--- src/rtl/muladd_divider_if.sv ---
// Operand/result bundle between the multiply-add controller and the divider.
// The controller is the master; the divider is the slave.
interface muladd_divider_if #(
  parameter int unsigned size = 8
);
  logic              start;
  logic [2*size-1:0] dividend;
  logic [size-1:0]   divisor;
  logic [2*size-1:0] quotient;
  logic [size-1:0]   remainder;
  logic              busy;
  logic              done;
  logic              div_zero;
  logic              ovf;

  modport master (
    output start, dividend, divisor,
    input  quotient, remainder, busy, done, div_zero, ovf
  );

  modport slave (
    input  start, dividend, divisor,
    output quotient, remainder, busy, done, div_zero, ovf
  );
endinterface

--- src/rtl/muladd_divider.sv ---
// Restoring divider that splits dividend = A*B + C back into A (quotient) and C (remainder),
// producing one quotient bit per clock.
module muladd_divider #(
  parameter int unsigned size = 8
) (
  input logic             clk,
  input logic             rst_n,
  muladd_divider_if.slave bus
);

  localparam int unsigned DW   = 2 * size;
  localparam int unsigned CntW = $clog2(DW);

  typedef enum logic [1:0] {StIdle, StCalc, StDone} state_e;

  state_e            state_q, state_d;
  logic [DW-1:0]     dvd_q, dvd_d;
  logic [size-1:0]   dvs_q, dvs_d;
  logic [size-1:0]   part_q, part_d;
  logic [DW-1:0]     quo_q, quo_d;
  logic [CntW-1:0]   cnt_q, cnt_d;
  logic [DW-1:0]     quotient_q, quotient_d;
  logic [size-1:0]   remainder_q, remainder_d;
  logic              div_zero_q, div_zero_d;
  logic              ovf_q, ovf_d;

  logic [size:0]     shifted;
  logic [size:0]     diff;
  logic              qbit;
  logic [DW-1:0]     quo_next;
  logic [size-1:0]   part_next;

  always_comb begin
    // The held partial remainder is always below the divisor, so size bits suffice; the
    // shifted value needs one more. A clear borrow in diff means shifted >= divisor.
    shifted   = {part_q, dvd_q[DW-1]};
    diff      = shifted - {1'b0, dvs_q};
    qbit      = ~diff[size];
    quo_next  = {quo_q[DW-2:0], qbit};
    part_next = qbit ? diff[size-1:0] : shifted[size-1:0];

    state_d     = state_q;
    dvd_d       = dvd_q;
    dvs_d       = dvs_q;
    part_d      = part_q;
    quo_d       = quo_q;
    cnt_d       = cnt_q;
    quotient_d  = quotient_q;
    remainder_d = remainder_q;
    div_zero_d  = div_zero_q;
    ovf_d       = ovf_q;

    unique case (state_q)
      StIdle, StDone: begin
        state_d = StIdle;
        if (bus.start) begin
          dvd_d  = bus.dividend;
          dvs_d  = bus.divisor;
          part_d = '0;
          quo_d  = '0;
          if (bus.divisor != '0) begin
            state_d = StCalc;
            cnt_d   = CntW'(DW - 1);
          end else begin
            state_d     = StDone;
            quotient_d  = '1;
            remainder_d = bus.dividend[size-1:0];
            div_zero_d  = 1'b1;
            ovf_d       = 1'b0;
          end
        end
      end
      StCalc: begin
        dvd_d  = dvd_q << 1;
        part_d = part_next;
        quo_d  = quo_next;
        cnt_d  = cnt_q - 1'b1;
        if (cnt_q == '0) begin
          state_d     = StDone;
          quotient_d  = quo_next;
          remainder_d = part_next;
          div_zero_d  = 1'b0;
          ovf_d       = |quo_next[DW-1:size];
        end
      end
      default: state_d = StIdle;
    endcase
  end

  always_ff @(posedge clk or negedge rst_n) begin
    if (!rst_n) begin
      state_q     <= StIdle;
      dvd_q       <= '0;
      dvs_q       <= '0;
      part_q      <= '0;
      quo_q       <= '0;
      cnt_q       <= '0;
      quotient_q  <= '0;
      remainder_q <= '0;
      div_zero_q  <= 1'b0;
      ovf_q       <= 1'b0;
    end else begin
      state_q     <= state_d;
      dvd_q       <= dvd_d;
      dvs_q       <= dvs_d;
      part_q      <= part_d;
      quo_q       <= quo_d;
      cnt_q       <= cnt_d;
      quotient_q  <= quotient_d;
      remainder_q <= remainder_d;
      div_zero_q  <= div_zero_d;
      ovf_q       <= ovf_d;
    end
  end

  assign bus.quotient  = quotient_q;
  assign bus.remainder = remainder_q;
  assign bus.div_zero  = div_zero_q;
  assign bus.ovf       = ovf_q;
  assign bus.busy      = (state_q == StCalc);
  assign bus.done      = (state_q == StDone);

endmodule

--- src/flat_wrapper.sv ---
// flat-port wrapper written by rule: the top's interface ports become plain ports
module muladd_divider_flat 
#(
  parameter int unsigned size = 8
)
  (clk, rst_n, bus_start, bus_dividend, bus_divisor, bus_quotient, bus_remainder, bus_busy, bus_done, bus_div_zero, bus_ovf);
  muladd_divider_if #(.size(size)) bus_i ();
  input logic clk;
  input logic rst_n;
  input wire logic [$bits(bus_i.start)-1:0] bus_start;
  input wire logic [$bits(bus_i.dividend)-1:0] bus_dividend;
  input wire logic [$bits(bus_i.divisor)-1:0] bus_divisor;
  output wire logic [$bits(bus_i.quotient)-1:0] bus_quotient;
  output wire logic [$bits(bus_i.remainder)-1:0] bus_remainder;
  output wire logic [$bits(bus_i.busy)-1:0] bus_busy;
  output wire logic [$bits(bus_i.done)-1:0] bus_done;
  output wire logic [$bits(bus_i.div_zero)-1:0] bus_div_zero;
  output wire logic [$bits(bus_i.ovf)-1:0] bus_ovf;
  assign bus_i.start = bus_start;
  assign bus_i.dividend = bus_dividend;
  assign bus_i.divisor = bus_divisor;
  assign bus_quotient = bus_i.quotient;
  assign bus_remainder = bus_i.remainder;
  assign bus_busy = bus_i.busy;
  assign bus_done = bus_i.done;
  assign bus_div_zero = bus_i.div_zero;
  assign bus_ovf = bus_i.ovf;
  muladd_divider #(.size(size)) u_core (.clk(clk), .rst_n(rst_n), .bus(bus_i));
endmodule
--- config.mk ---
export PLATFORM = asap7
export DESIGN_NAME = muladd_divider_flat
export DESIGN_NICKNAME = d
export VERILOG_FILES = /design/src/rtl/muladd_divider_if.sv /design/src/rtl/muladd_divider.sv /design/src/flat_wrapper.sv
export SDC_FILE = /design/constraint.sdc
export NUM_CORES = 1
export LEC_CHECK = 0
export BUFFER_PORTS_ARGS = -buffer_cell BUFx3_ASAP7_75t_R
export CORE_MARGIN = 1
export CORE_UTILIZATION = 33
export CORNER = BC
export DETAILED_ROUTE_END_ITERATION = 12
export HOLD_SLACK_MARGIN = 5.0
export PLACE_DENSITY = 0.55
export SLEW_MARGIN = 40
export SYNTH_ARGS = -nofsm -noshare
export SYNTH_HDL_FRONTEND = slang
export SYNTH_SLANG_ARGS = --single-unit
--- constraint.sdc ---
# times in ps, capacitances in fF
create_clock -name clk -period 550 [get_ports clk]
set_input_delay 55 -clock clk [delete_from_list [all_inputs] [get_ports clk]]
set_output_delay 55 -clock clk [all_outputs]
set_load 0.5 [all_outputs]
Word level (Yosys, flattened, before mapping):

Index checks and enable logic that the tools add are counted.

* bits of input ports: 27
* flip-flop bits (word level): 79

* equality and inequality tests: 6
* bitwise gates (word level): 1
* reduce and logical (&&, ||, !) cells: 10
* add/sub/neg operators: 2
* mux-type cells: 30

Operators with widths (number)
* $mux 16: 4
* $pmux 16 s2: 2
* $mux 8: 5
* $pmux 8 s2: 2
* $pmux 15 s2: 1
* $mux 15: 1
* $sub 9x8->9: 1
* $mux 4: 2
* $pmux 4 s2: 1
* $reduce_bool 8->1: 1
* $reduce_or 8->1: 1
* $mux 1: 6
* $mux 2: 3
* $logic_not 4->1: 1
* $ne 2x1->1 const B: 2
* $ne 2x2->1 const B: 2
* $pmux 1 s2: 2
* $pmux 2 s2: 1
* $reduce_and 2->1: 2
* $reduce_and 4->1: 1
* $sub 4x1->4 const B: 1
* $reduce_and 3->1: 1
* $eq 2x1->1 const B: 1
* $eq 2x2->1 const B: 1
* other kinds (4): 4

Longest topological paths before layout:

Gate-level depths: netlist (run 1).

* word-level depth: 4
* gate-level depth with buffers: 10
* depth with buffers taken out: 10

Worst setup path after synthesis (run 1):

Ideal clock, no wire load.

* path kind: register to register
* start: reg u_core.dvd_q[15]
* end: reg u_core.remainder_q[6], in the netlist u_core.bus.remainder[6]
* buffers on the path: 0
* library setup time: 15.5 ps
* arrival: 253.7 ps
* required time: 534.5 ps
* setup slack: 280.8 ps
* cell stages (with the launch flop): 10
* cell sequence: DFFASRHQNx1 > AND2x2 > FAx1 > MAJx2 > OA211x2 > OA31x2 > XOR2x2 > NOR3x1 > OR3x1 > AOI22x1

* longest elaborated chain between the ends: 4

Ends and longest elaborated chain
* start, declared: RTL line muladd_divider.sv:17 `logic [DW-1:0] dvd_q, dvd_d;`
* start signal, assigned: RTL line muladd_divider.sv:104 `dvd_q <= dvd_d;`
* $sub 9x8->9: RTL line muladd_divider.sv:37 `diff = shifted - {1'b0, dvs_q};`
* $mux 8: RTL line muladd_divider.sv:40 `part_next = qbit ? diff[size-1:0] : shifted[size-1:0];`
* $mux 8: RTL line muladd_divider.sv:78 `if (cnt_q == '0) begin`
* $pmux 8 s2: RTL line muladd_divider.sv:53 `unique case (state_q)`
* end signal, assigned: RTL line muladd_divider.sv:110 `remainder_q <= remainder_d;`
* end, declared: RTL line muladd_divider.sv:23 `logic [size-1:0] remainder_q, remainder_d;`

Every way passes these cells. The select of a mux whose other input is x is not followed.
A chain may end at the register's enable or synchronous reset.

Worst setup path in the final report (run 1):

* start: reg u_core.state_q[0]
* end: out bus_busy

* longest elaborated chain between the ends: 1

Ends and longest elaborated chain
* start, declared: RTL line muladd_divider.sv:16 `state_e state_q, state_d;`
* start signal, assigned: RTL line muladd_divider.sv:92 `state_q <= StIdle;`
* start signal, assigned: RTL line muladd_divider.sv:103 `state_q <= state_d;`
* $eq 2x1->1: RTL line muladd_divider.sv:120 `assign bus.busy = (state_q == StCalc);`
* end, declared: RTL line flat_wrapper.sv:15 `output wire logic [$bits(bus_i.busy)-1:0] bus_busy;`

Every way passes these cells.

==> flow_summary_export.csv, run 1 <==
group,metric,value,unit
critical_path,path_cells,"INVx1 > NAND2x1 > INVx1 > BUFx3 > BUFx3",
yosys,synth_flop_cell,"DFFASRHQNx1",
sta,hold_viol_final,0,
critical_path,crit_slowest_cell,"DFFASRHQNx1",
clocking,cts_buffer_depth,2,
global_route,overflow,0,
routing,via_per_inst,6.68,
flow_run,max_cap_violations,0,
final_layout,area_growth,19.5,%
yosys,synth_common_cells,"DFFASRHQNx1 (79), INVx1 (61), AO21x1 (50)",
sta,finalCritPeriodShare,73.5,%
routing,wire_per_inst,1.98,um
sta,fin_skew,3.95,ps
floorplanning,core-area,177,um2
placed_design,io_buffer_count,54,
clocking,cts_htree_levels,3,
routing,num_vias,4169,
sta,worst_slew_pin_slew,126,ps
critical_path,critPathLaunchType,"register",
clocking,cts_hold_buf,0,
status,outcome,"finished, final reports clean",
sta,timing.final.crit_period,404,ps
yosys,synth_top_area_share,50.0,%
sta,rsz0062_at_grt,"no",
critical_path,r2r_cells,7,
yosys,async_reset_ff_share,100,%
floorplanning,rows,49,
yosys,yosys-top-cells-area,"DFFASRHQNx1 (50%), AO21x1 (7.3%), AOI21x1 (6.6%)",
yosys,yosys_warnings,1,
critical_path,required,495,ps
yosys,avgSynthCellArea,0.150,um2
pwr,ir_drop,3860,uV
clocking,root_buffer,"BUFx4",
placed_design,dp_hpwl,895,um
yosys,ys_seq_area_share,50.0,%
floorplanning,ios,55,
clocking,clk_pin_slew,19,ps
placed_design,gp_congestion,0.550,
floorplanning,die_h,15.5,um
yosys,syn-cell-area,59.9,um2
global_route,grt_pass1_wl,1990,um
routing,firstDrtPassIters,3,
global_route,grt_usage,6.43,%
critical_path,path_class,"register to primary output",
yosys,synth_cell_types,40,
routing,drt_iter0_drc,152,
critical_path,startpoint,"u_core.state_q[0]$_DFFE_PN0P_",
clocking,cts.repair.resized,0,
clocking,postCtsSetupBuffers,0,
pwr,powerDensity,18500,nW/um2
yosys,synth_top_area_cell,"DFFASRHQNx1",
pwr,p_leak,35.0,nW
routing,drc,0,
floorplanning,start_util,33.8,%
critical_path,path_delay_family,"buffers and inverters",
final_layout,n_antenna_cell,0,
floorplanning,die_w,15.5,um
critical_path,cp_num_buf_inv,4,
sta,setup_viol,0,
placed_design,placed_cells,606,
floorplanning,die_area,239,um2
yosys,synth_seq_cells,79,
sta,drv_slew,0,
hold_path,timing.hold.worst.class,"input pin to asynchronous set/reset pin",
sta,relSlewSlack,60.6,%
critical_path,worst_setup_path_end_kind,"primary output",
sta,fmax,2470,MHz
final_layout,layout-drive-gt1-share,22.2,%
final_layout,fin_nets,549,
routing,postRouteAntennaNets,0,
clocking,clk_latency,49,ps
yosys,synth_cells,398,
critical_path,crit_path_max_fanout,31,
critical_path,slowest_delay,70,ps
critical_path,r2r_start,"u_core.state_q[0]$_DFFE_PN0P_",
global_route,grt_pass1_vias,3853,
final_layout,stdcell_count,624,
clocking,cts_tree,"built",
sta,final.setup.tns,0,ps
critical_path,worstSetupPathDepth,5,
yosys,synth.most_common_cell,"DFFASRHQNx1",
routing,wirelength,1240,um
critical_path,worstPathArrival,349,ps
clocking,clkSinkCount,79,
global_route,grt_start_max_net_pins,80,
clocking,numCtsBuffers,9,
[layout by cell type (no fill, tap or decap), types with 3 or more instances in the layout]
| master | n |
|---|---|
| OAI21x1 | 8 |
| OA21x2 | 5 |
| NAND2x1 | 10 |
| AO32x1 | 17 |
| XOR2x2 | 5 |
| BUFx3 | 56 |
| INVx5 | 3 |
| MAJx2 | 5 |
| AO21x1 | 50 |
| AO221x1 | 7 |
| AND3x1 | 27 |
| OR3x1 | 6 |
| OAI22x1 | 3 |
| TIEHIx1 | 79 |
| XNOR2x2 | 3 |
| BUFx4 | 9 |
| AOI21x1 | 34 |
| AOI22x1 | 6 |
| NOR2x1 | 10 |
| DFFASRHQNx1 | 79 |
| INVx1 | 61 |
| AND2x2 | 12 |
[state kept, by name (all words and copies together), names as in the netlist]
signal                flops
u_core.dvd_q             16
u_core.bus.quotient      16
u_core.quo_q             15
u_core.cnt_q              4
u_core.state_q            2
u_core.bus.ovf            1
u_core.dvs_q              8
u_core.bus.div_zero       1
u_core.part_q             8
u_core.bus.remainder      8
[logic make-up (layout without fill, tap and decap cells)]
logic type	after synthesis	count (layout)	synth area share (%)
AO/OA/AOI/OAI	140	140	26.4
buffers and inverters	86	136	7.65
flip-flops	79	79	50.0
AND/OR/NAND/NOR	75	75	11.4
XOR/XNOR	11	11	3.02
adder cells (fa/ha/maj)	6	6	1.44
other	1	79	0.0730
[worst register-to-register path, stage delays in order, from the launching register on]
cell and delay [ps]:
DFFASRHQNx1 70, INVx1 52, NAND2x1 61, OR2x2 31
AND2x2 54, INVx2 63, AND3x1 34, AOI21x1 10
[cell type report]
| type | instances | area [um2] |
|---|---|---|
| clock buffer | 11 | 1.27 |
| clock inverter | 5 | 0.467 |
| fill | 908 | 106 |
| inverter | 62 | 2.73 |
| multi-input combinational | 232 | 25.3 |
| sequential | 79 | 29.9 |
| tap | 98 | 2.86 |
| tie | 79 | 3.46 |
| timing repair buffer | 58 | 5.54 |
[report_power, final]
group / total, mW / switching (mW) / leakage (nW) / internal (mW)
registers: 0.471 / 0.102 / 9.34 / 0.369
clock network: 0.144 / 0.0826 / 1.35 / 0.0619
logic: 0.708 / 0.339 / 24.3 / 0.368
total: 1.32 / 0.524 / 35.0 / 0.799
[layer usage]
layer	GRT usage, %	wire length (um)	vias to the layer above
M1	-	-	1530
M2	15.4	510	2388
M6	0	0	0
M3	12.0	591	205
M5	2.73	51	0
M4	1.55	85	46
M7	0	0	-
[worst paths after layout]
path,endpoint,slack [ps]
worst max-delay path,bus_busy,146
worst min-delay path,u_core.quo_q[5]$_DFFE_PN0P_,12
worst max register to register,u_core.bus.quotient[4]$_DFFE_PN0P_,163
worst min register to register,u_core.bus.quotient[0]$_DFFE_PN0P_,38
max in group asynchronous,u_core.dvs_q[1]$_DFFE_PN0P_,459
min in group clk,u_core.dvs_q[7]$_DFFE_PN0P_,18
[per-stage QoR]
stage	power, mW	worst slack [ps]	utilization [%]	hold WS [ps]	cell area, um2
4_1_cts	1.33	155	40.0	16.2	70.9
2_1_floorplan	1.07	281	-	36.9	63.3
5_1_grt	1.37	134	40.4	10.9	71.6
3_3_place_gp	1.18	181	39.1	38.2	69.2
6_report	1.32	146	40.4	11.9	71.6
3_5_place_dp	1.19	175	39.1	38.5	69.2
Power figures use the tool's default switching activity.
==> inputs of run 2 (changes only) <==
PLACE_DENSITY = 0.57   (was 0.55)
clock period = 342 ps   (was 550 ps; I/O delays follow)
==> flow_summary_export.csv, run 2 (synthesis gave the netlist of run 1 again) <==
group,metric,value,unit
critical_path,critPathLaunchType,"register",
routing,route.m3.wl,603,um
critical_path,path_class,"register to primary output",
pwr,ir_drop,7760,uV
clocking,clkSinkCount,79,
sta,hold_viol_final,0,
hold_path,timing.hold.worst.class,"input pin to asynchronous set/reset pin",
placed_design,placed_cells,610,
final_layout,layout-drive-gt1-share,26.2,%
status,outcome,"finished, final reports clean",
sta,fin_ws,37.0,ps
global_route,grt_start_max_net_pins,80,
clocking,cts_htree_levels,3,
critical_path,crit_path_max_fanout,30,
final_layout,final_cell_mix,"DFFASRHQNx1 (79), TIEHIx1 (79), INVx1 (61)",
global_route,grt_pass1_vias,3949,
global_route,grt_pass1_wl,2000,um
critical_path,required,308,ps
clocking,clk_pin_slew,19,ps
clocking,root_buffer,"BUFx4",
routing,drt_iter0_drc,92,
routing,wire_per_inst,1.92,um
sta,setup_viol,0,
routing,via_per_inst,6.59,
global_route,use_m3,12.0,%
sta,timing.final.crit_period,305,ps
sta,finalCritPeriodShare,89.2,%
global_route,grt_use_m2,15.5,%
critical_path,worst_setup_path_end_kind,"primary output",
pwr,p_leak,36.5,nW
sta,final.setup.tns,0,ps
clocking,postCtsSetupBuffers,0,
final_layout,fill_cells,906,
final_layout,area_growth,22.8,%
placed_design,pre_cts_ws,60.6,ps
floorplanning,die_area,239,um2
placed_design,gp_congestion,0.563,
pwr,power,2.11,mW
sta,fmax,3280,MHz
placed_design,place_area,69.5,um2
final_layout,fin_nets,577,
routing,drt-m2-wl,500,um
critical_path,worstPathArrival,271,ps
sta,rsz0062_at_grt,"no",
routing,drc,0,
pwr,powerDensity,28700,nW/um2
global_route,gr-usage-m4,1.63,%
clocking,cts_tree,"built",
global_route,grt-busiest-layer,"M2",
sta,fin_skew,2.84,ps
routing,dr_wl_m4,104,um
floorplanning,ios,55,
placed_design,dp_hpwl,905,um
global_route,overflow,0,
floorplanning,rows,49,
placed_design,io_buffer_count,54,
global_route,grt_usage,6.41,%
final_layout,stdcell_count,652,
floorplanning,die_h,15.5,um
flow_run,max_cap_violations,0,
sta,relSlewSlack,71.4,%
clocking,numCtsBuffers,9,
routing,wirelength,1250,um
floorplanning,core-area,177,um2
clocking,clk_latency,47,ps
final_layout,n_antenna_cell,0,
sta,fin_hold_ws,7.73,ps
floorplanning,start_util,33.8,%
routing,firstDrtPassIters,4,
sta,worst_slew_pin_slew,91.4,ps
final_layout,utilization,41.5,%
final_layout,postLayoutCellArea,73.5,um2
clocking,cts_buffer_depth,2,
routing,num_vias,4299,
floorplanning,die_w,15.5,um
routing,postRouteAntennaNets,0,
sta,drv_slew,0,
==> run 2: cell types whose count changed in the layout (fill, tap and decap cells not counted), sizes merged <==
cell | previous run | this run
INV | 67 | 66
BUF | 69 | 98
==> run 2: final cells by class <==
class / instances / area [um2] / area share, %
sequential: 79 / 29.9 / 40.7
multi-input combinational: 232 / 25.3 / 34.4
timing repair buffer: 86 / 7.64 / 10.4
tie: 79 / 3.46 / 4.70
tap: 98 / 2.86 / 3.89
inverter: 62 / 2.73 / 3.71
clock buffer: 12 / 1.24 / 1.69
clock inverter: 4 / 0.365 / 0.496
==> run 2: final timing paths <==
path | slack (ps) | cells past startpoint | end | startpoint
hold / removal | 8 | 3 | u_core.bus.quotient[14]$_DFFE_PN0P_ | rst_n
hold reg to reg | 39 | 1 | u_core.bus.ovf$_DFFE_PN0P_ | u_core.bus.ovf$_DFFE_PN0P_
min in group clk | 10 | 3 | u_core.dvs_q[0]$_DFFE_PN0P_ | bus_divisor[0]
setup / recovery | 37 | 5 | bus_busy | u_core.state_q[0]$_DFFE_PN0P_
max in group asynchronous | 306 | 3 | u_core.quo_q[8]$_DFFE_PN0P_ | rst_n
setup reg to reg | 59 | 9 | u_core.bus.remainder[6]$_DFFE_PN0P_ | u_core.dvd_q[15]$_DFFE_PN0P_
==> run 2: routing by layer <==
metal,vias up,part of all wire (%)
M7,-,0
M6,0,0
M5,0,3.6
M4,41,8.3
M3,228,48
M2,2444,40
M1,1586,-
==> run 2: worst max-delay path, cell delays in order, from the launching register on <==
cell	delay, ps
DFFASRHQNx1	69
INVx1	18
NAND2x1	30
INVx1	31
BUFx3	38
BUFx3	25
==> run 2: where the power goes <==
| group | leakage, nW | switching [mW] | internal, mW |
|---|---|---|---|
| clock network | 1.20 | 0.127 | 0.0914 |
| registers | 9.34 | 0.162 | 0.594 |
| logic | 25.9 | 0.541 | 0.599 |
| total | 36.5 | 0.830 | 1.28 |
==> run 2: repair_timing <==
| action | in CTS | in global routing |
|---|---|---|
| resized for setup | 0 | 0 |
| endpoints found under the hold margin | 14 | 24 |
| hold buffers | 14 | 10 |
==> inputs of run 3 (changes only) <==
PLACE_DENSITY = 0.55   (was 0.57)
clock period = 340 ps   (was 342 ps; I/O delays follow)
==> flow_summary_export.csv, run 3 (synthesis gave the netlist of run 1 again) <==
group,metric,value,unit
placed_design,gp_congestion,0.562,
floorplanning,die_h,15.5,um
routing,firstDrtPassIters,4,
final_layout,fin_nets,578,
critical_path,reg2reg_to,"u_core.bus.remainder[6]$_DFFE_PN0P_",
final_layout,fill_cells,897,
global_route,overflow,0,
critical_path,startpoint,"u_core.state_q[0]$_DFFE_PN0P_",
routing,wire_per_inst,1.90,um
global_route,grt_start_max_net_pins,80,
sta,fmax,3360,MHz
clocking,postCtsSetupBuffers,0,
pwr,combPwrFrac,54.0,%
sta,timing.final.crit_period,298,ps
pwr,pwr-share-seq,35.7,%
hold_path,worstHoldEndpoint,"u_core.dvs_q[4]$_DFFE_PN0P_",
pwr,ir_drop,8080,uV
sta,drv_slew,0,
sta,fin_ws,42.4,ps
critical_path,worstPathArrival,264,ps
clocking,cts_tree,"built",
sta,final.setup.tns,0,ps
status,outcome,"finished, final reports clean",
critical_path,r2r_start,"u_core.dvd_q[15]$_DFFE_PN0P_",
critical_path,crit_path_max_fanout,31,
clocking,root_buffer,"BUFx4",
routing,via_per_inst,6.56,
critical_path,reg2reg_slack,60,ps
sta,finalCritPeriodShare,87.5,%
placed_design,pre_cts_ws,61.0,ps
sta,fin_hold_ws,6.93,ps
pwr,p_sw,840,uW
hold_path,timing.hold.worst.class,"input pin to register",
placed_design,io_buffer_count,54,
routing,drt_iter0_drc,94,
routing,postRouteAntennaNets,0,
critical_path,critPathLaunchType,"register",
final_layout,layout-drive-gt1-share,26.3,%
global_route,grt_usage,6.44,%
pwr,p_int,1.29,mW
routing,num_vias,4286,
hold_path,holdPathStages,3,
sta,relSlewSlack,70.6,%
pwr,powerDensity,28900,nW/um2
final_layout,n_antenna_cell,0,
final_layout,ff_latch_area,29.9,um2
global_route,grt_pass1_wl,1990,um
critical_path,r2r_cells,9,
critical_path,path_class,"register to primary output",
final_layout,multi_input_area,25.3,um2
clocking,cts_buffer_depth,2,
clocking,cts_htree_levels,3,
final_layout,area_growth,23.0,%
pwr,swShare,39.4,%
sta,hold_viol_final,0,
floorplanning,die_w,15.5,um
clocking,clkSinkCount,79,
floorplanning,rows,49,
critical_path,required,306,ps
hold_path,hp-start,"bus_divisor[4]",
routing,wirelength,1240,um
sta,worst_slew_pin_slew,94.0,ps
floorplanning,ios,55,
global_route,grt_pass1_vias,3849,
pwr,power_frac_clock,10.3,%
floorplanning,start_util,33.8,%
critical_path,worst_setup_path_end_kind,"primary output",
clocking,clk_latency,48,ps
floorplanning,die_area,239,um2
flow_run,max_cap_violations,0,
final_layout,final_cell_mix,"DFFASRHQNx1 (79), TIEHIx1 (79), INVx1 (61)",
sta,setup_viol,0,
sta,rsz0062_at_grt,"no",
sta,fin_skew,2.97,ps
clocking,cts.repair.resized,0,
pwr,p_leak,36.7,nW
placed_design,dp_hpwl,896,um
floorplanning,core-area,177,um2
routing,drc,0,
clocking,numCtsBuffers,9,
clocking,clk_pin_slew,18,ps
==> run 3: layer usage <==
layer	global-route usage, %	wire, um	vias to the layer above
M1	-	-	1588
M2	15.1	487	2421
M3	12.2	614	235
M4	1.68	94	42
M5	2.64	47	0
M6	0	0	0
M7	0	0	-
==> run 3: area by class of cell <==
cell class | count | share of cell area, %
Clock inverter | 4 | 0.475
Tie cell | 79 | 4.69
Sequential cell | 79 | 40.7
Multi-Input combinational cell | 232 | 34.4
Inverter | 62 | 3.70
Clock buffer | 12 | 1.68
Timing Repair Buffer | 87 | 10.6
Tap cell | 98 | 3.88
==> run 3: timing repair <==
item	CTS	global route
endpoints found under the hold margin	12	30
setup endpoints to repair	0	0
hold buffers	12	13
==> run 3: stage by stage <==
| stage | util [%] | instance area [um2] | power, mW | instances |
|---|---|---|---|---|
| final | 41.6 | 73.7 | 2.13 | 653 |
| after global routing | 41.6 | 73.7 | 2.21 | 653 |
| after CTS | 40.7 | 72.1 | 2.13 | 638 |
| after detailed placement | 39.3 | 69.6 | 1.92 | 610 |
| after global placement | 39.3 | 69.6 | 1.91 | 610 |
| after floorplan | - | 63.3 | 1.73 | 476 |
==> run 3: worst max path at each step <==
| stage | endpoint | slack [ps] |
|---|---|---|
| 2_1_floorplan | u_core.bus.remainder[6]$_DFFE_PN0P_ | 71 |
| 3_3_place_gp | u_core.bus.remainder[6]$_DFFE_PN0P_ | 64 |
| 3_5_place_dp | u_core.bus.remainder[6]$_DFFE_PN0P_ | 61 |
| 4_1_cts | bus_busy | 37 |
| 5_1_grt | bus_busy | 25 |
| 6_report | bus_busy | 42 |
==> run 3: power by group through the flow <==
stage                     sequential [mW]  combinational [mW]  clock, mW
after floorplan                     0.737               0.991          0
after global routing                0.773                1.21      0.233
after global placement              0.773                1.14          0
final                               0.761                1.15      0.219
after detailed placement            0.774                1.14          0
after CTS                           0.763                1.15      0.222
==> run 3: worst max-delay path: stages (launching register included) <==
cell and delay [ps]:
DFFASRHQNx1 69, INVx1 19, NAND2x1 28, INVx1 30, BUFx3 41, BUFx3 24
